<file path="config.mk">
export PLATFORM = ihp-sg13g2
export DESIGN_NAME = mem_port_arbiter
export DESIGN_NICKNAME = d
export VERILOG_FILES = /design/src/rtl/mem_port_arbiter.sv
export SDC_FILE = /design/constraint.sdc
export NUM_CORES = 1
export LEC_CHECK = 0
export BUFFER_PORTS_ARGS = -buffer_cell sg13g2_buf_2
export CORE_UTILIZATION = 40
export DETAILED_ROUTE_END_ITERATION = 10
export GPL_TIMING_DRIVEN = 0
export PLACE_DENSITY = 0.78
export SETUP_SLACK_MARGIN = 0.2
export SLEW_MARGIN = 25
export SYNTH_ARGS = -nofsm -noshare
export SYNTH_HDL_FRONTEND = slang
export SYNTH_SLANG_ARGS = --single-unit
</file>
<file path="constraint.sdc">
create_clock -name clk -period 1.1 [get_ports clk]
set_input_delay 0.165 -clock clk [delete_from_list [all_inputs] [get_ports clk]]
set_output_delay 0.165 -clock clk [all_outputs]
set_load 0.01 [all_outputs]
</file>
<file path="src/rtl/mem_port_arbiter.sv">
// mem_port_arbiter: round-robin arbiter giving two requesters shared access
// to a single-port memory. Grants are one-cycle pulses issued together with
// the registered memory strobe; read data is steered back by a tag pipeline.
//
// Handshake: rqN_req is a level held (with wr/addr/wdata stable) until the
// requester sees rqN_gnt. The gnt cycle is the cycle the access is on the
// memory port. In that cycle the requester must drop req or present its next
// request. A requester that is being granted this cycle is not eligible, so a
// held req is never granted twice for one access.
module mem_port_arbiter #(
  parameter int ADDR_W     = 9,
  parameter int DATA_W     = 32,
  parameter int RD_LATENCY = 1,
  parameter int CNT_W      = 16
) (
  input  logic              clk,
  input  logic              rst_n,
  input  logic              rq0_req,
  input  logic              rq0_wr,
  input  logic [ADDR_W-1:0] rq0_addr,
  input  logic [DATA_W-1:0] rq0_wdata,
  input  logic              rq1_req,
  input  logic              rq1_wr,
  input  logic [ADDR_W-1:0] rq1_addr,
  input  logic [DATA_W-1:0] rq1_wdata,
  output logic              rq0_gnt,
  output logic              rq1_gnt,
  output logic              rq0_rvalid,
  output logic              rq1_rvalid,
  output logic [DATA_W-1:0] rq_rdata,
  output logic [ADDR_W-1:0] mem_addr,
  output logic [DATA_W-1:0] mem_wr_data,
  output logic              mem_wr,
  output logic              mem_rd,
  input  logic [DATA_W-1:0] mem_rd_data,
  output logic              busy,
  output logic [CNT_W-1:0]  contention_cnt
);

  // 1 = requester 1 won the most recent grant; resets to 1 so rq0 wins the first tie
  logic              last_winner;
  logic              elig0;
  logic              elig1;
  logic              tie;
  logic              win0;
  logic              win1;
  logic              win_any;
  logic              win_wr;
  logic [ADDR_W-1:0] win_addr;
  logic [DATA_W-1:0] win_wdata;

  // Tag pipeline: valid bit and requester id per in-flight read
  logic [RD_LATENCY-1:0] tag_v;
  logic [RD_LATENCY-1:0] tag_id;

  // Arbitration on the eligible set and selection of the winner's access
  always_comb begin
    elig0     = rq0_req & ~rq0_gnt;
    elig1     = rq1_req & ~rq1_gnt;
    tie       = elig0 & elig1;
    win0      = elig0 & (~elig1 | last_winner);
    win1      = elig1 & (~elig0 | ~last_winner);
    win_any   = win0 | win1;
    win_wr    = rq0_wr;
    win_addr  = rq0_addr;
    win_wdata = rq0_wdata;
    if (win1) begin
      win_wr    = rq1_wr;
      win_addr  = rq1_addr;
      win_wdata = rq1_wdata;
    end
  end

  // Issue the winning access onto the memory port and pulse its grant
  always_ff @(posedge clk or negedge rst_n) begin
    if (!rst_n) begin
      rq0_gnt     <= 1'b0;
      rq1_gnt     <= 1'b0;
      mem_wr      <= 1'b0;
      mem_rd      <= 1'b0;
      mem_addr    <= '0;
      mem_wr_data <= '0;
      last_winner <= 1'b1;
    end else begin
      rq0_gnt <= win0;
      rq1_gnt <= win1;
      mem_wr  <= win_any & win_wr;
      mem_rd  <= win_any & ~win_wr;
      if (win_any) begin
        mem_addr    <= win_addr;
        mem_wr_data <= win_wdata;
        last_winner <= win1;
      end
    end
  end

  // Saturating count of cycles where both requesters competed
  always_ff @(posedge clk or negedge rst_n) begin
    if (!rst_n) begin
      contention_cnt <= '0;
    end else if (tie && (contention_cnt != {CNT_W{1'b1}})) begin
      contention_cnt <= contention_cnt + 1'b1;
    end
  end

  // Read tag pipeline; stage 0 is loaded on the same edge as mem_rd, and the
  // rvalid registers act as its final stage, aligned with mem_rd_data
  always_ff @(posedge clk or negedge rst_n) begin
    if (!rst_n) begin
      tag_v      <= '0;
      tag_id     <= '0;
      rq0_rvalid <= 1'b0;
      rq1_rvalid <= 1'b0;
    end else begin
      tag_v[0]  <= win_any & ~win_wr;
      tag_id[0] <= win1;
      for (int k = 1; k < RD_LATENCY; k++) begin
        tag_v[k]  <= tag_v[k-1];
        tag_id[k] <= tag_id[k-1];
      end
      rq0_rvalid <= tag_v[RD_LATENCY-1] & ~tag_id[RD_LATENCY-1];
      rq1_rvalid <= tag_v[RD_LATENCY-1] & tag_id[RD_LATENCY-1];
    end
  end

  // Busy while any read is between its strobe and its data return
  always_comb begin
    busy = (|tag_v) | rq0_rvalid | rq1_rvalid;
  end

  // Read data is steered by rvalid only; the data path is a pass-through
  always_comb begin
    rq_rdata = mem_rd_data;
  end

endmodule

</file>
<file path="ihp-sg13g2_excerpts/config.mk">
# Some lines of ihp-sg13g2/config.mk
# The design's config.mk overrides what is set with ?=.
export DONT_USE_CELLS += \
sg13g2_lgcp_1 \
sg13g2_sighold \
sg13g2_slgcp_1 \
sg13g2_dfrbp_2
export IO_PLACER_V ?= Metal2
export IO_PLACER_H ?= Metal3
export CORE_MARGIN ?= 17.5
export PLACE_DENSITY ?= 0.65
export MIN_ROUTING_LAYER    ?= Metal2
export MAX_ROUTING_LAYER    ?= Metal5
</file>
<file path="ihp-sg13g2_excerpts/tech.lef">
# Some lines of ihp-sg13g2/lef/sg13g2_tech.lef
LAYER Metal2
  TYPE ROUTING ;
  DIRECTION VERTICAL ;
  PITCH 0.48 ;
  WIDTH 0.20 ;
END Metal2
LAYER Metal3
  TYPE ROUTING ;
  DIRECTION HORIZONTAL ;
  PITCH 0.42 ;
  WIDTH 0.20 ;
END Metal3
LAYER Metal4
  TYPE ROUTING ;
  DIRECTION VERTICAL ;
  PITCH 0.48 ;
  WIDTH 0.20 ;
END Metal4
LAYER Metal5
  TYPE ROUTING ;
  DIRECTION HORIZONTAL ;
  PITCH 0.42 ;
  WIDTH 0.20 ;
END Metal5
# Some lines of ihp-sg13g2/lef/sg13g2_stdcell.lef
SITE CoreSite
  CLASS CORE ;
  SIZE 0.48 BY 3.78 ;
END CoreSite
</file>
<file path="ihp-sg13g2_excerpts/setRC.tcl">
# Some lines of ihp-sg13g2/setRC.tcl
# Resistance in kohm and capacitance in pF, per um of wire. Final timing uses extracted values instead.
set_layer_rc -layer Metal2 -resistance 2.53519E-03 -capacitance 1.69121E-04
set_layer_rc -layer Metal3 -resistance 1.54329E-03 -capacitance 1.82832E-04
set_layer_rc -layer Metal4 -resistance 6.31424E-04 -capacitance 1.66454E-04
set_layer_rc -layer Metal5 -resistance 6.84051E-04 -capacitance 8.57431E-05
set_wire_rc -signal -resistance 2.07259E-03 -capacitance 1.73072E-04
set_wire_rc -clock -resistance 2.48603E-03 -capacitance 1.44812E-04
</file>
<file path="ihp-sg13g2_excerpts/cells.lib">
/* Excerpt of the cell library that the flow read, with its values unchanged. Cells: for some kinds
   of gate, the type with the most total area after synthesis (run 1). Some cells of the worst setup
   path after synthesis (run 1) are included. Delay tables are given for some arcs of that path, cut
   to the rows and columns near its slews and loads. Of an arc's conditions, only those that set its
   delay on the path are kept. The other tables are samples, cut to their first index points.
   Everything else is left out. */
/* ihp-sg13g2/lib/sg13g2_stdcell_typ_1p20V_25C.lib */
library (sg13g2_stdcell_typ_1p20V_25C) {
  delay_model : table_lookup;
  capacitive_load_unit (1,pf);
  leakage_power_unit : "1pW";
  time_unit : "1ns";
  voltage_unit : "1V";
  nom_temperature : 25;
  nom_voltage : 1.2;
  operating_conditions (sg13g2_stdcell_typ_1p20V_25C) {
    process : 1;
    temperature : 25;
    voltage : 1.2;
  }
  lu_table_template (TIMING_DELAY_7x7ds1) {
    variable_1 : input_net_transition;
    variable_2 : total_output_net_capacitance;
  }
  power_lut_template (passive_POWER_7x1ds1) {
    variable_1 : input_transition_time;
  }
  cell (sg13g2_buf_1) {
    area : 7.2576;
    cell_leakage_power : 110.317;
    pin (X) {
      direction : "output";
      function : "A";
    }
    pin (A) {
      direction : "input";
      capacitance : 0.00226339;
      rise_capacitance : 0.00229273;
      fall_capacitance : 0.00223405;
    }
  }
  cell (sg13g2_dfrbpq_1) {
    area : 48.9888;
    cell_leakage_power : 510.516;
    pin (Q) {
      direction : "output";
      function : "IQ";
      timing () {
        related_pin : "CLK";
        timing_sense : non_unate;
        timing_type : rising_edge;
        cell_rise (TIMING_DELAY_7x7ds1) {
          index_1 ("0.0186, 0.0966");
          index_2 ("0.0234, 0.039");
          values ( \
            "0.221556, 0.264872", \
            "0.259702, 0.303134" \
          );
        }
      }
    }
    pin (CLK) {
      direction : "input";
      capacitance : 0.00276968;
      rise_capacitance : 0.00296935;
      fall_capacitance : 0.00253673;
      internal_power () {
        rise_power (passive_POWER_7x1ds1) {
          index_1 ("0.0186, 0.0966");
          values ( \
            "0.0110468, 0.0106605" \
          );
        }
      }
    }
    pin (D) {
      direction : "input";
      capacitance : 0.00141962;
      rise_capacitance : 0.00140953;
      fall_capacitance : 0.00142972;
    }
    pin (RESET_B) {
      direction : "input";
      capacitance : 0.00508666;
      rise_capacitance : 0.00509659;
      fall_capacitance : 0.00507838;
    }
    ff (IQ,IQN) {
      clear : "RESET_B'";
      clocked_on : "CLK";
      next_state : "D";
    }
  }
  cell (sg13g2_mux2_1) {
    area : 18.144;
    pin (X) {
      direction : "output";
      function : "(!S*A0)+(S*A1)";
      timing () {
        related_pin : "S";
        timing_sense : negative_unate;
        timing_type : combinational;
        when : "(A0 * !A1)";
        cell_rise (TIMING_DELAY_7x7ds1) {
          index_1 ("0.0966, 0.174, 0.3294");
          index_2 ("0.001, 0.0234");
          values ( \
            "0.148863, 0.218209", \
            "0.169573, 0.238893", \
            "0.198968, 0.268352" \
          );
        }
      }
    }
    pin (A0) {
      direction : "input";
      capacitance : 0.00278055;
      rise_capacitance : 0.00282301;
      fall_capacitance : 0.00273808;
    }
    pin (A1) {
      direction : "input";
      capacitance : 0.00288461;
      rise_capacitance : 0.0029269;
      fall_capacitance : 0.00284232;
    }
    pin (S) {
      direction : "input";
      capacitance : 0.00505031;
      rise_capacitance : 0.00509659;
      fall_capacitance : 0.00500403;
    }
  }
  cell (sg13g2_nand4_1) {
    area : 10.8864;
    cell_leakage_power : 91.5718;
    pin (Y) {
      direction : "output";
      function : "!(A*B*C*D)";
      timing () {
        related_pin : "B";
        timing_sense : negative_unate;
        timing_type : combinational;
        cell_fall (TIMING_DELAY_7x7ds1) {
          index_1 ("0.0186, 0.0966, 0.174");
          index_2 ("0.001, 0.0234, 0.039");
          values ( \
            "0.0712232, 0.249198, 0.371532", \
            "0.0971045, 0.281225, 0.404159", \
            "0.115536, 0.311595, 0.435433" \
          );
        }
      }
      timing () {
        related_pin : "C";
        timing_sense : negative_unate;
        timing_type : combinational;
        cell_fall (TIMING_DELAY_7x7ds1) {
          index_1 ("0.0966, 0.174, 0.3294");
          index_2 ("0.001, 0.0234, 0.039");
          values ( \
            "0.10484, 0.287102, 0.410026", \
            "0.122763, 0.31317, 0.436788", \
            "0.149237, 0.359991, 0.487556" \
          );
        }
      }
    }
    pin (A) {
      direction : "input";
      capacitance : 0.00287103;
      rise_capacitance : 0.00290247;
      fall_capacitance : 0.00283958;
    }
    pin (B) {
      direction : "input";
      capacitance : 0.00301034;
      rise_capacitance : 0.00310698;
      fall_capacitance : 0.00291369;
    }
    pin (C) {
      direction : "input";
      capacitance : 0.00302907;
      rise_capacitance : 0.00313842;
      fall_capacitance : 0.00291972;
    }
    pin (D) {
      direction : "input";
      capacitance : 0.00299934;
      rise_capacitance : 0.00312127;
      fall_capacitance : 0.00287742;
    }
  }
  cell (sg13g2_nor2_1) {
    area : 7.2576;
    cell_leakage_power : 82.9235;
    pin (Y) {
      direction : "output";
      function : "!(A+B)";
    }
    pin (A) {
      direction : "input";
      capacitance : 0.00304068;
      rise_capacitance : 0.00301218;
      fall_capacitance : 0.00306918;
    }
    pin (B) {
      direction : "input";
      capacitance : 0.00291906;
      rise_capacitance : 0.00299277;
      fall_capacitance : 0.00284534;
    }
  }
  cell (sg13g2_nor4_2) {
    area : 21.7728;
    pin (Y) {
      direction : "output";
      function : "!(A+B+C+D)";
      timing () {
        related_pin : "C";
        timing_sense : negative_unate;
        timing_type : combinational;
        cell_rise (TIMING_DELAY_7x7ds1) {
          index_1 ("0.0966, 0.174, 0.3294");
          index_2 ("0.001, 0.0468");
          values ( \
            "0.115165, 0.392629", \
            "0.13108, 0.416917", \
            "0.153907, 0.466131" \
          );
        }
      }
    }
    pin (A) {
      direction : "input";
      capacitance : 0.00575888;
      rise_capacitance : 0.00569235;
      fall_capacitance : 0.0058254;
    }
    pin (B) {
      direction : "input";
      capacitance : 0.00571716;
      rise_capacitance : 0.00569981;
      fall_capacitance : 0.0057345;
    }
    pin (C) {
      direction : "input";
      capacitance : 0.00567206;
      rise_capacitance : 0.00570015;
      fall_capacitance : 0.00564397;
    }
    pin (D) {
      direction : "input";
      capacitance : 0.00553397;
      rise_capacitance : 0.00571868;
      fall_capacitance : 0.00534926;
    }
  }
}
</file>
=== The excerpt's cells in the synthesized netlist (run 1) ===
{| class="wikitable"
|+ Cells by type
! cell type !! count !! area of all instances (µm²)
|-
| dfrbpq_1 || 64 || 3135.3
|-
| nor2_1 || 86 || 624.2
|-
| buf_1 || 47 || 341.1
|-
| nand4_1 || 9 || 98.0
|-
| mux2_1 || 3 || 54.4
|-
| nor4_2 || 1 || 21.8
|-
| other types (15) || 144 || 1322.7
|-
| all cells || 354 || 5597.4
|}

=== Worst setup path after synthesis (run 1), arc by arc ===
No wires, ideal clock.

* Path kind: register to register
* Clock arrival at the launching flip-flop: 0.0000 ns

{| class="wikitable"
|+ Arc by arc
! cell type !! pins !! edge in and out !! input transition (ns) !! output load (pF) !! cell delay (ns) !! arrival at the output (ns)
|-
| dfrbpq_1 || CLK to Q || rise to rise || 0.0000 || 0.0301 || 0.2312 || 0.2312
|-
| nand4_1 || B to Y || rise to fall || 0.1301 || 0.0120 || 0.1980 || 0.4291
|-
| nor4_2 || C to Y || fall to rise || 0.1733 || 0.0274 || 0.2955 || 0.7246
|-
| nand4_1 || C to Y || rise to fall || 0.2936 || 0.0082 || 0.2090 || 0.9336
|-
| mux2_1 || S to X || fall to rise || 0.1485 || 0.0014 || 0.1640 || 1.0976
|}

* Arrival: 1.0976 ns
* Required time: 0.9811 ns
* Path slack: -0.1165 ns

==> qor.txt, run 1 <==
Largest area contributor in the netlist = dfrbpq_1
Critical path's largest stage delay = 0.20 ns
Vias = 3509
Detailed Route Iter0 Violations = 220
Worst-path maximum fanout = 7
Yosys warns = 1
Total GRT Usage = 10.1%
Root Buffer = buf_4
Layout area overhead = 79.4%
N_diodes = 0
Initial antenna violation count = 0
Biggest regs = mem_wr_data: 32 flops, contention_cnt: 16 flops, mem_addr: 9 flops
Placed cells = 560
Status = finished, violations left
F_max = 841 MHz
Die footprint = 0.0235 mm²
Post-route antenna net violation count = 0
Layout fillers = 537
Req. time, crit path = 1.30 ns
Clk slew on worst S/H paths = 0.03 ns
Top cell type's share of synthesized area = 56.0%
Worst min-delay path class = input port to register
Slew at the pin closest to its max-slew limit = 0.251 ns
Share of layout cells above drive strength 1 = 56.7%
Worst path arrival time = 1.39 ns
Via density = 5.22
Worst path cell trace = nand2b_1 > buf_8 > nor4_2 > buf_2 > buf_1 > nand3_1 > mux2_1
Pwr dens = 832 mW/mm²
Synth cell types = 21
CTS sink cnt = 64
NumNets Final = 779
Slowest cell on crit path = dfrbpq_2
TritonCTS clock tree = built
Core footprint = 0.0133 mm²
Die Wd = 153 µm
Num CTS Buffers = 17
Max VDD drop = 12.4 mV
Clock Skew = 0.00420 ns
PnR worst setup slack = -0.0887 ns
Syn Nets = 474
Clock Tree Buf Depth = 2
Tapcell Cnt = 0
Number of remaining DRC errors = 0
Final GP Congestion = 0.638
Core Util, Final = 75.3%
Max Slew Vio Count = 0
Clock latency on the worst-skew pair = 0.32 ns
Final hold slack = 0.0166 ns
Global-route wire length before repair = 26100 µm
H-tree levels = 4
RSZ-0062 raised after global routing = yes
Vias in the first global route = 3556
Relative slew margins = 90.0%
PortBufs = 183
Final hold violation count = 0
Setup tns final = -0.531 ns
Routed len/inst = 28.6 µm
Initial Utilization = 42.0%
Crit path kind = register to register
Final HPWL DP = 13200 µm
Final setup viols = 13
Largest register FFs = 32
Final min period = 1.19 ns
Buf+Inv Stages, Crit Path = 3
Pre-antenna DRT Iters = 4
Synthesized instance count = 354
Max-cap violations = 0
Failing checks = fanout limit, setup timing
Global route overflow = 0
Synth top area cells = dfrbpq_1 (56%), nor2_1 (11%), nor2b_1 (7.6%), nor3_1 (7.0%), buf_1 (6.1%)
Largest net degree at the start of global routing = 17
Largest Register = mem_wr_data
# IOs = 216
Synth Area per Inst = 15.8 µm²
Fin cells = 672
Register bit total from synthesis = 64
CP endpoint kind = register
Die H = 153 µm
Post-Syn Area = 0.00560 mm²
Final Cycle Share = 108%
Startpoint class of the critical path = register
FP Rows = 30
Pins over their fanout limit = 1
Register area share after synthesis = 56.0%
CP top delay family = simple AND/OR/NAND/NOR gates
Total power = 8.35 mW
Total routed wirelength = 19200 µm
LEAKAGE = 316 nW
kinds of logic after synthesis:
logic type | synth area share, %
flip-flops | 56.0
AND/OR/NAND/NOR | 31.8
AO/OA/AOI/OAI | 2.76
XOR/XNOR | 1.82
multiplexers | 0.972
buffers and inverters | 6.68
area by class of cell:
cell class	count	area, µm²	share of cell area [%]
multi-input combinational	237	2610	26.0
clock buffer	32	501	4.99
buffer	47	615	6.13
inverter	6	38.1	0.380
sequential	64	3160	31.5
timing repair buffer	286	3110	31.0
final timing paths:
check / slack, ns / endpoint / from / cells past startpoint
max in group asynchronous: 0.29 / mem_wr_data[9] / rst_n / 4
worst max-delay path: -0.09 / contention_cnt[13] / tag_id / 7
worst min-delay path: 0.02 / mem_wr_data[24] / rq0_wdata[24] / 3
min in group asynchronous: 0.22 / mem_wr_data[24] / rst_n / 2
worst max register to register: -0.09 / contention_cnt[13] / tag_id / 7
worst min register to register: 0.27 / rq0_rvalid / tag_id / 1
worst reg2reg max path: cells and delay by family, from the launching register on:
family,cells,stage delay [ns]
flip-flops,1,0.20
AND/OR/NAND/NOR,3,0.37
multiplexers,1,0.15
buffers and inverters,3,0.34
routing by layer:
| metal | track usage [%] | vias to the layer above | wire length [µm] |
|---|---|---|---|
| Metal4 | 0.233 | 2 | 686 |
| Metal1 | - | 1798 | - |
| Metal5 | 0 | - | 19 |
| Metal2 | 27.2 | 1591 | 11300 |
| Metal3 | 14.4 | 118 | 7200 |
stage by stage:
step	cell area (µm²)	worst slack, ns
floorplan	5900	-0.0170
global placement	7560	-0.152
detailed placement	7730	-0.223
CTS	9370	-0.0253
global route	10000	-0.140
finish	10000	-0.0887
cell usage after synthesis (all sizes together):
master,instances
xor2,2
xnor2,5
and3,1
nand4,9
nand3,6
mux2,3
dfrbpq,64
nand2,7
or3,2
o21ai,9
nor2,86
nor2b,47
and2,3
or2,1
nor3,43
buf,47
a21oi,8
inv,6
nand2b,3
nor4,2
layout by cell type (no fill, tap or decap), types with 4 or more instances in the layout:
cell / Yosys / layout
o21ai_1: 9 / 9
nor3_2: 0 / 31
a21oi_1: 8 / 5
buf_16: 0 / 10
xnor2_1: 5 / 5
dfrbpq_2: 0 / 16
nand4_1: 9 / 9
nor2b_2: 0 / 23
buf_1: 47 / 95
nor2b_1: 47 / 24
dfrbpq_1: 64 / 48
nand3_1: 6 / 6
dlygate4sd3_1: 0 / 18
buf_8: 0 / 40
nor2_2: 0 / 48
buf_2: 0 / 200
nand2_1: 7 / 4
nor2_1: 86 / 38
inv_1: 6 / 5
nor3_1: 43 / 12
where the power goes:
part	internal [mW]	switching (mW)
combinational	1.34	1.00
sequential	3.80	0.271
clock	1.25	0.689
total	6.39	1.96
repair_timing:
action,in CTS,in global routing
setup endpoints to repair,61,67
hold buffers,5,13
resized for setup,126,44
pin swaps,17,8
hold endpoints to repair,5,11
setup buffers,40,22
(Power assumes the default switching activity.)
==> run 2: changes to the inputs <==
--- a/config.mk
+++ b/config.mk
@@ -11,6 +11,7 @@
 export GPL_TIMING_DRIVEN = 0
 export PLACE_DENSITY = 0.78
 export SETUP_SLACK_MARGIN = 0.2
+export SKIP_CTS_REPAIR_TIMING = 1
 export SLEW_MARGIN = 25
 export SYNTH_ARGS = -nofsm -noshare
 export SYNTH_HDL_FRONTEND = slang
==> run 2 against run 1 <==
Net effect:
- the flow still finishes with violations (fanout limit, setup timing)
- hold slack got worse by 0.0040 ns
- sequential cell count did not move
- final cell count rose by 1.8%
- worst setup slack got worse by 0.028 ns
- maximum frequency fell by 2.3%
- largest cell class unchanged
==> qor.txt, run 2 (same netlist as run 1, synthesis figures left out) <==
Final setup viols = 49 (+36)
CP endpoint kind = register
Die footprint = 0.0235 mm² (unchanged)
N_diodes = 0 (unchanged)
Initial antenna violation count = 0 (unchanged)
Metal4 WL = 1050 µm (+52%)
Final HPWL DP = 13200 µm (unchanged)
Clk network pwr share = 23.4% (+0.2 points)
FP Rows = 30 (unchanged)
Placed cells = 560 (unchanged)
Core footprint = 0.0133 mm² (unchanged)
Multi-input combinational cell area = 0.00257 mm² (-1.5%)
Largest Register = mem_wr_data
Layout fillers = 539 (+0.37%)
Crit path kind = register to register
Largest register FFs = 32 (unchanged)
Flop pwr share = 49.0% (+0.2 points)
Final Cycle Share = 111% (+2.6 points)
F_max = 822 MHz (-2.3%)
Hold Crit Start = rq1_wdata[28]
WL Metal3 = 7230 µm (+0.43%)
Layout area overhead = 80.0%
Commonest non-fill, non-tap cells in the layout = buf_2 (191), buf_1 (106), nor2_1 (48), dfrbpq_1 (48)
Startpoint class of the critical path = register
Most common cell after layout, fill and taps aside = buf_2
# IOs = 216 (unchanged)
Total GRT Usage = 9.06% (-1.0 points)
Worst min-delay path class = input port to register
Max Slew Vio Count = 0 (unchanged)
Critical path origin = rq0_gnt
Failing checks = fanout limit, setup timing
Register area = 0.00316 mm² (unchanged)
Post-route antenna net violation count = 0 (unchanged)
H-tree levels = 4 (unchanged)
Status = finished, violations left
Fin cells = 684 (+1.8%)
PnR worst setup slack = -0.117 ns (-0.0281 ns)
Final min period = 1.22 ns (+0.0281 ns)
Combinational power share = 27.5% (-0.5 points)
Final hold slack = 0.0126 ns (-0.00399 ns)
Wl on Metal2 = 10900 µm (-4.0%)
Vias = 3612 (+2.9%)
Internal power = 6.36 mW (-0.48%)
Core Util, Final = 75.6% (+0.29 points)
Relative slew margins = 86.6% (-3.4 points)
Max-cap violations = 0 (unchanged)
Final GP Congestion = 0.638 (unchanged)
Slew at the pin closest to its max-slew limit = 0.337 ns (+0.0864 ns)
Worst R2R Start = rq0_gnt
Req. time, crit path = 1.31 ns (about the same)
CTS sink cnt = 64 (unchanged)
Tapcell Cnt = 0 (unchanged)
Worst path arrival time = 1.42 ns (+0.03 ns)
Routed len/inst = 28.0 µm (-2.1%)
Final hold violation count = 0 (unchanged)
Global route overflow = 0 (unchanged)
Biggest regs = mem_wr_data: 32 flops, contention_cnt: 16 flops, mem_addr: 9 flops
Die Wd = 153 µm (unchanged)
Die H = 153 µm (unchanged)
Clk slew on worst S/H paths = 0.03 ns (about the same)
Pwr dens = 821 mW/mm² (-1.4%)
TritonCTS clock tree = built
Global-route wire length before repair = 23600 µm (-9.8%)
Sw frac = 23.1% (-0.40 points)
NumNets Final = 791 (+1.5%)
Clock Tree Buf Depth = 2 (unchanged)
Vias in the first global route = 3291 (-7.5%)
Pins over their fanout limit = 1 (unchanged)
Pre-antenna DRT Iters = 4 (unchanged)
LEAKAGE = 311 nW (-1.5%)
Clock Skew = 0.00362 ns (-0.000573 ns)
PortBufs = 183 (unchanged)
Number of remaining DRC errors = 0 (unchanged)
Largest net degree at the start of global routing = 17 (unchanged)
Initial Utilization = 42.0% (unchanged)
Total routed wirelength = 19200 µm (-0.40%)
Detailed Route Iter0 Violations = 251 (+14%)
Total power = 8.27 mW (-1.0%)
RSZ-0062 raised after global routing = yes
Net switching power = 1.91 mW (-2.7%)
Max VDD drop = 15.7 mV (+26%)
Via density = 5.28 (+1.1%)
Root Buffer = buf_4
Worst-path maximum fanout = 8 (+1)
Share of layout cells above drive strength 1 = 52.2% (-4.5 points)
Clock latency on the worst-skew pair = 0.33 ns (about the same)
Num CTS Buffers = 17 (unchanged)
==> run 2: cell count changes in the layout (fill, tap and decap cells not counted), moves of 5 or more <==
cell           before  now
nor2b_1            24   11
nor2b_2            23   36
nor3_1             12   17
buf_1              95  106
nor3_2             31   26
nor2_2             48   38
buf_8              40   29
nor2_1             38   48
dlygate4sd3_1      18   38
buf_2             200  191
==> run 2: final timing paths <==
kind,endpoint,slack [ns],cells past startpoint
worst max register to register,contention_cnt[5],-0.12,8
max in group asynchronous,mem_wr_data[7],0.31,4
min in group asynchronous,contention_cnt[14],0.21,2
worst min-delay path,mem_wr_data[28],0.01,3
worst max-delay path,contention_cnt[5],-0.12,8
worst min register to register,rq0_rvalid,0.28,1
==> run 2: critical path, stage by stage (launching register included) <==
cell	delay [ns]
dfrbpq_2	0.18
nand2b_1	0.12
buf_8	0.11
nor4_2	0.19
buf_4	0.17
buf_1	0.08
and2_1	0.11
buf_1	0.10
a21oi_2	0.03
==> run 2: per-stage QoR <==
| stage | setup slack (ns) | cell area, µm² | TNS (ns) |
|---|---|---|---|
| after floorplan | -0.0170 | 5900 | -0.0170 |
| final | -0.117 | 10100 | -3.06 |
| after detailed placement | -0.223 | 7730 | -7.82 |
| after global routing | -0.181 | 10100 | -6.37 |
| after global placement | -0.152 | 7560 | -6.05 |
| after CTS | -0.216 | 8230 | -6.86 |
==> run 2: per-layer routing <==
layer	track usage (%)	part of all wire, %	vias to the layer above
Metal1	-	-	1826
Metal2	23.8	57	1646
Metal4	0.0777	5.5	0
Metal3	13.6	38	140
Metal5	0	0	-
==> run 2: layout make-up <==
type | count | area share (%)
buffer | 47 | 5.76
clock buffer | 32 | 4.97
inverter | 6 | 0.342
multi-input combinational | 237 | 25.5
sequential | 64 | 31.4
timing repair buffer | 298 | 32.0
==> run 2: power groups by stage <==
| stage | clock network, mW | registers, mW | logic, mW |
|---|---|---|---|
| 6_report | 1.94 | 4.06 | 2.28 |
| 5_1_grt | 2.09 | 4.10 | 2.44 |
| 4_1_cts | 1.97 | 4.05 | 1.59 |
| 3_5_place_dp | 0 | 4.07 | 1.59 |
| 3_3_place_gp | 0 | 4.06 | 1.51 |
| 2_1_floorplan | 0 | 4.14 | 0.690 |
==> run 3: changes to the inputs <==
--- a/config.mk
+++ b/config.mk
@@ -5,8 +5,9 @@
 export SDC_FILE = /design/constraint.sdc
 export NUM_CORES = 1
 export LEC_CHECK = 0
+export ABC_AREA = 1
 export BUFFER_PORTS_ARGS = -buffer_cell sg13g2_buf_2
-export CORE_UTILIZATION = 40
+export CORE_UTILIZATION = 41
 export DETAILED_ROUTE_END_ITERATION = 10
 export GPL_TIMING_DRIVEN = 0
 export PLACE_DENSITY = 0.78
==> run 3 against run 2 <==
Net effect:
- critical path type unchanged
- first-iteration DRC count shrank 37%
- hold slack gained 0.022 ns
- sequential share of layout area rose by 1.6 points
- clock power about the same
- non-clock buffer count fell by 31
- critical path depth is 5 higher
- final cell count decreased by 0.15%
- die area is 2.2% higher
- sequential power shrank 2%
- count of clock-buffer cells in the layout unchanged
- register-to-register slack got worse by 0.64 ns
- the run still ends with fanout limit, setup timing unresolved
- global-route usage grew 0.43 points
==> qor.txt, run 3 <==
Status = finished, violations left
Failing checks = fanout limit, setup timing
Max Slew Vio Count = 0 (unchanged)
Reg-to-Reg End = contention_cnt[6]
Total routed wirelength = 18400 µm (-3.8%)
Fin cells = 683 (-0.15%)
List of most frequent post-synthesis cells = dfrbpq_1 (64), nand2_1 (56), buf_1 (52)
Wl on Metal2 = 10100 µm (-7.0%)
Mux contribution to synthesized area = 0% (-0.97 points)
Crit path kind = register to register
Routed len/inst = 27.0 µm (-3.6%)
Layout area overhead = 61.6%
CP endpoint kind = register
Global-route wire length before repair = 25300 µm (+7.3%)
Ys flop type = dfrbpq_1
Req. time, crit path = 1.31 ns (about the same)
Worst-path maximum fanout = 5 (-3)
Share of layout cells above drive strength 1 = 49.0% (-3.1 points)
Num CTS Buffers = 17 (unchanged)
Clock latency on the worst-skew pair = 0.33 ns (about the same)
Xor and xnor fraction of the mapped netlist area = 1.72% (-0.094 points)
Startpoint class of the critical path = register
Largest Register = mem_wr_data
NumNets Final = 790 (-0.13%)
F_max = 539 MHz (-34%)
Die Wd = 155 µm (+1.1%)
Critical path origin = contention_cnt[0]
Vias in the first global route = 3566 (+8.4%)
Synth top area cells = dfrbpq_1 (53%), a21oi_1 (6.9%), o21ai_1 (6.9%), nand2_1 (6.9%), buf_1 (6.4%)
Max VDD drop = 14.9 mV (-5.2%)
Total power = 7.91 mW (-4.4%)
Post-route antenna net violation count = 0 (unchanged)
Register bit total from synthesis = 64 (unchanged)
Final min period = 1.85 ns (+0.638 ns)
Count leader, synth = dfrbpq_1
Register area share after synthesis = 53.1% (-2.9 points)
Core footprint = 0.0140 mm² (+5.0%)
Simple-Gate Fraction of Synth Area = 22.4% (-9.3 points)
Most frequent CP cell = nand2_2
Worst min-delay path class = input port to register
Die footprint = 0.0240 mm² (+2.2%)
Critical path's largest stage delay = 0.25 ns (+0.06 ns)
FP Rows = 31 (+3.3%)
CTS sink cnt = 64 (unchanged)
Final hold violation count = 0 (unchanged)
Pins over their fanout limit = 1 (unchanged)
Final GP Congestion = 0.612 (-4.1%)
Worst R2R Start = contention_cnt[0]
Worst path cell trace = nand2_2 > nor3_2 > nand4_1 > nor3_2 > nand3_1 > nor3_2 > nand3_1 > buf_4 > nand2_2 > buf_8 > buf_1 > nand2_2 > nand2_2
Pwr dens = 829 mW/mm² (+1.0%)
PortBufs = 183 (unchanged)
Global route overflow = 0 (unchanged)
Total GRT Usage = 9.49% (+0.43 points)
Largest register FFs = 32 (unchanged)
Syn Nets = 512 (+8.0%)
PnR worst setup slack = -0.755 ns (-0.638 ns)
Place WS = -1.02 ns (-0.798 ns)
Slew at the pin closest to its max-slew limit = 0.261 ns (-0.0764 ns)
Largest area contributor in the netlist = dfrbpq_1
Commonest non-fill, non-tap cells in the layout = buf_2 (201), buf_1 (90), dfrbpq_1 (55)
Post-Syn Area = 0.00590 mm² (+5.5%)
LEAKAGE = 363 nW (+17%)
Clk slew on worst S/H paths = 0.03 ns (about the same)
Metal4 WL = 529 µm (-49%)
Top cell type's share of synthesized area = 53.1% (-2.9 points)
Max-cap violations = 0 (unchanged)
Relative slew margins = 89.6% (+3.0 points)
Synth cell types = 21 (unchanged)
Compound-cell area share of the yosys netlist = 14.0% (+11 points)
Yosys warns = 1 (unchanged)
H-tree levels = 4 (unchanged)
Synthesized instance count = 392 (+11%)
Worst path arrival time = 2.07 ns (+0.65 ns)
Internal reg-to-reg setup slack = -0.75 ns (-0.64 ns)
Initial Utilization = 42.2% (+0.18 points)
Tapcell Cnt = 0 (unchanged)
Die H = 155 µm (+1.1%)
RSZ-0062 raised after global routing = yes
Synth Area per Inst = 15.1 µm² (-4.7%)
Initial antenna violation count = 0 (unchanged)
Largest family of logic cells by synthesized area = simple AND/OR/NAND/NOR gates
Most common cell after layout, fill and taps aside = buf_2
Number of remaining DRC errors = 0 (unchanged)
Final setup viols = 50 (+2.0%)
# IOs = 216 (unchanged)
Clock Tree Buf Depth = 2 (unchanged)
Clock Skew = 0.00434 ns (+0.000715 ns)
Detailed Route Iter0 Violations = 157 (-37%)
TritonCTS clock tree = built
Via density = 5.23 (-0.99%)
Placed cells = 606 (+8.2%)
Root Buffer = buf_4
N_diodes = 0 (unchanged)
Biggest regs = mem_wr_data: 32 flops, contention_cnt: 16 flops, mem_addr: 9 flops
Worst setup path end = contention_cnt[6]
Slowest cell on crit path = nand4_1
Final Cycle Share = 169% (+58 points)
Worst Reg-to-Reg Cells = 13 (+5)
Vias = 3571 (-1.1%)
Pre-antenna DRT Iters = 4 (unchanged)
WL Metal3 = 7790 µm (+7.7%)
Largest net degree at the start of global routing = 17 (unchanged)
Final HPWL DP = 14400 µm (+9.1%)
[run 3: cell count changes in the layout (fill, tap and decap cells not counted), sizes merged, moves of 8 or more]
| cell | delta |
|---|---|
| a21oi | +37 |
| dlygate4sd3 | -37 |
| inv | +9 |
| nand2 | +71 |
| nand3 | +11 |
| nand4 | -8 |
| nor2 | -35 |
| nor2b | -40 |
| nor3 | -40 |
| o21ai | +36 |
[run 3: cell type report]
type,count,area (µm²)
Buffer,55,613
Clock buffer,32,501
Fill cell,690,4470
Inverter,15,87.1
Multi-Input combinational cell,258,2480
Sequential cell,64,3150
Timing Repair Buffer,259,2710
[run 3: layer usage]
layer | vias up | global-route usage (%) | share of wire (%)
Metal1 | 1866 | - | -
Metal5 | - | 0 | 0
Metal4 | 0 | 0.324 | 2.9
Metal2 | 1617 | 23.6 | 55
Metal3 | 88 | 15.0 | 42
[run 3: worst min path at each step]
stage / start / endpoint / slack [ns] / depth (start not counted)
floorplan: rst_n / contention_cnt[10] / 0.26 / 0
finish: rq1_wdata[16] / mem_wr_data[16] / 0.03 / 3
CTS: rq1_addr[1] / mem_addr[1] / 0.03 / 3
global route: rq1_wdata[16] / mem_wr_data[16] / -0.002 / 3
global placement: tag_id / rq0_rvalid / 0.26 / 1
detailed placement: tag_id / rq0_rvalid / 0.27 / 1
[run 3: cell families after synthesis]
| logic type | count (synthesis) |
|---|---|
| AO/OA/AOI/OAI | 91 |
| buffers and inverters | 70 |
| flip-flops | 64 |
| AND/OR/NAND/NOR | 160 |
| XOR/XNOR | 7 |
[run 3: power by group]
| part | internal [mW] | switching (mW) | total, mW |
|---|---|---|---|
| clock network | 1.25 | 0.696 | 1.94 |
| registers | 3.78 | 0.185 | 3.96 |
| logic | 1.05 | 0.956 | 2.00 |
| total | 6.07 | 1.84 | 7.91 |
[run 3: worst max-delay path: cells and delay by family (launching register included)]
kind | cells | cell delay [ns]
and+or+nand+nor | 10 | 1.27
buffers and inverters | 3 | 0.26
DFF | 1 | 0.19
[run 3: through the flow]
stage	hold WS (ns)	instance area [µm²]	TNS [ns]	utilization [%]
2_1_floorplan	0.257	6030	-7.22	-
3_3_place_gp	0.260	7690	-23.29	54.9
3_5_place_dp	0.267	7910	-36.58	56.5
4_1_cts	0.0263	8420	-30.49	60.1
5_1_grt	-0.00159	9540	-17.93	68.1
6_report	0.0344	9540	-13.58	68.1
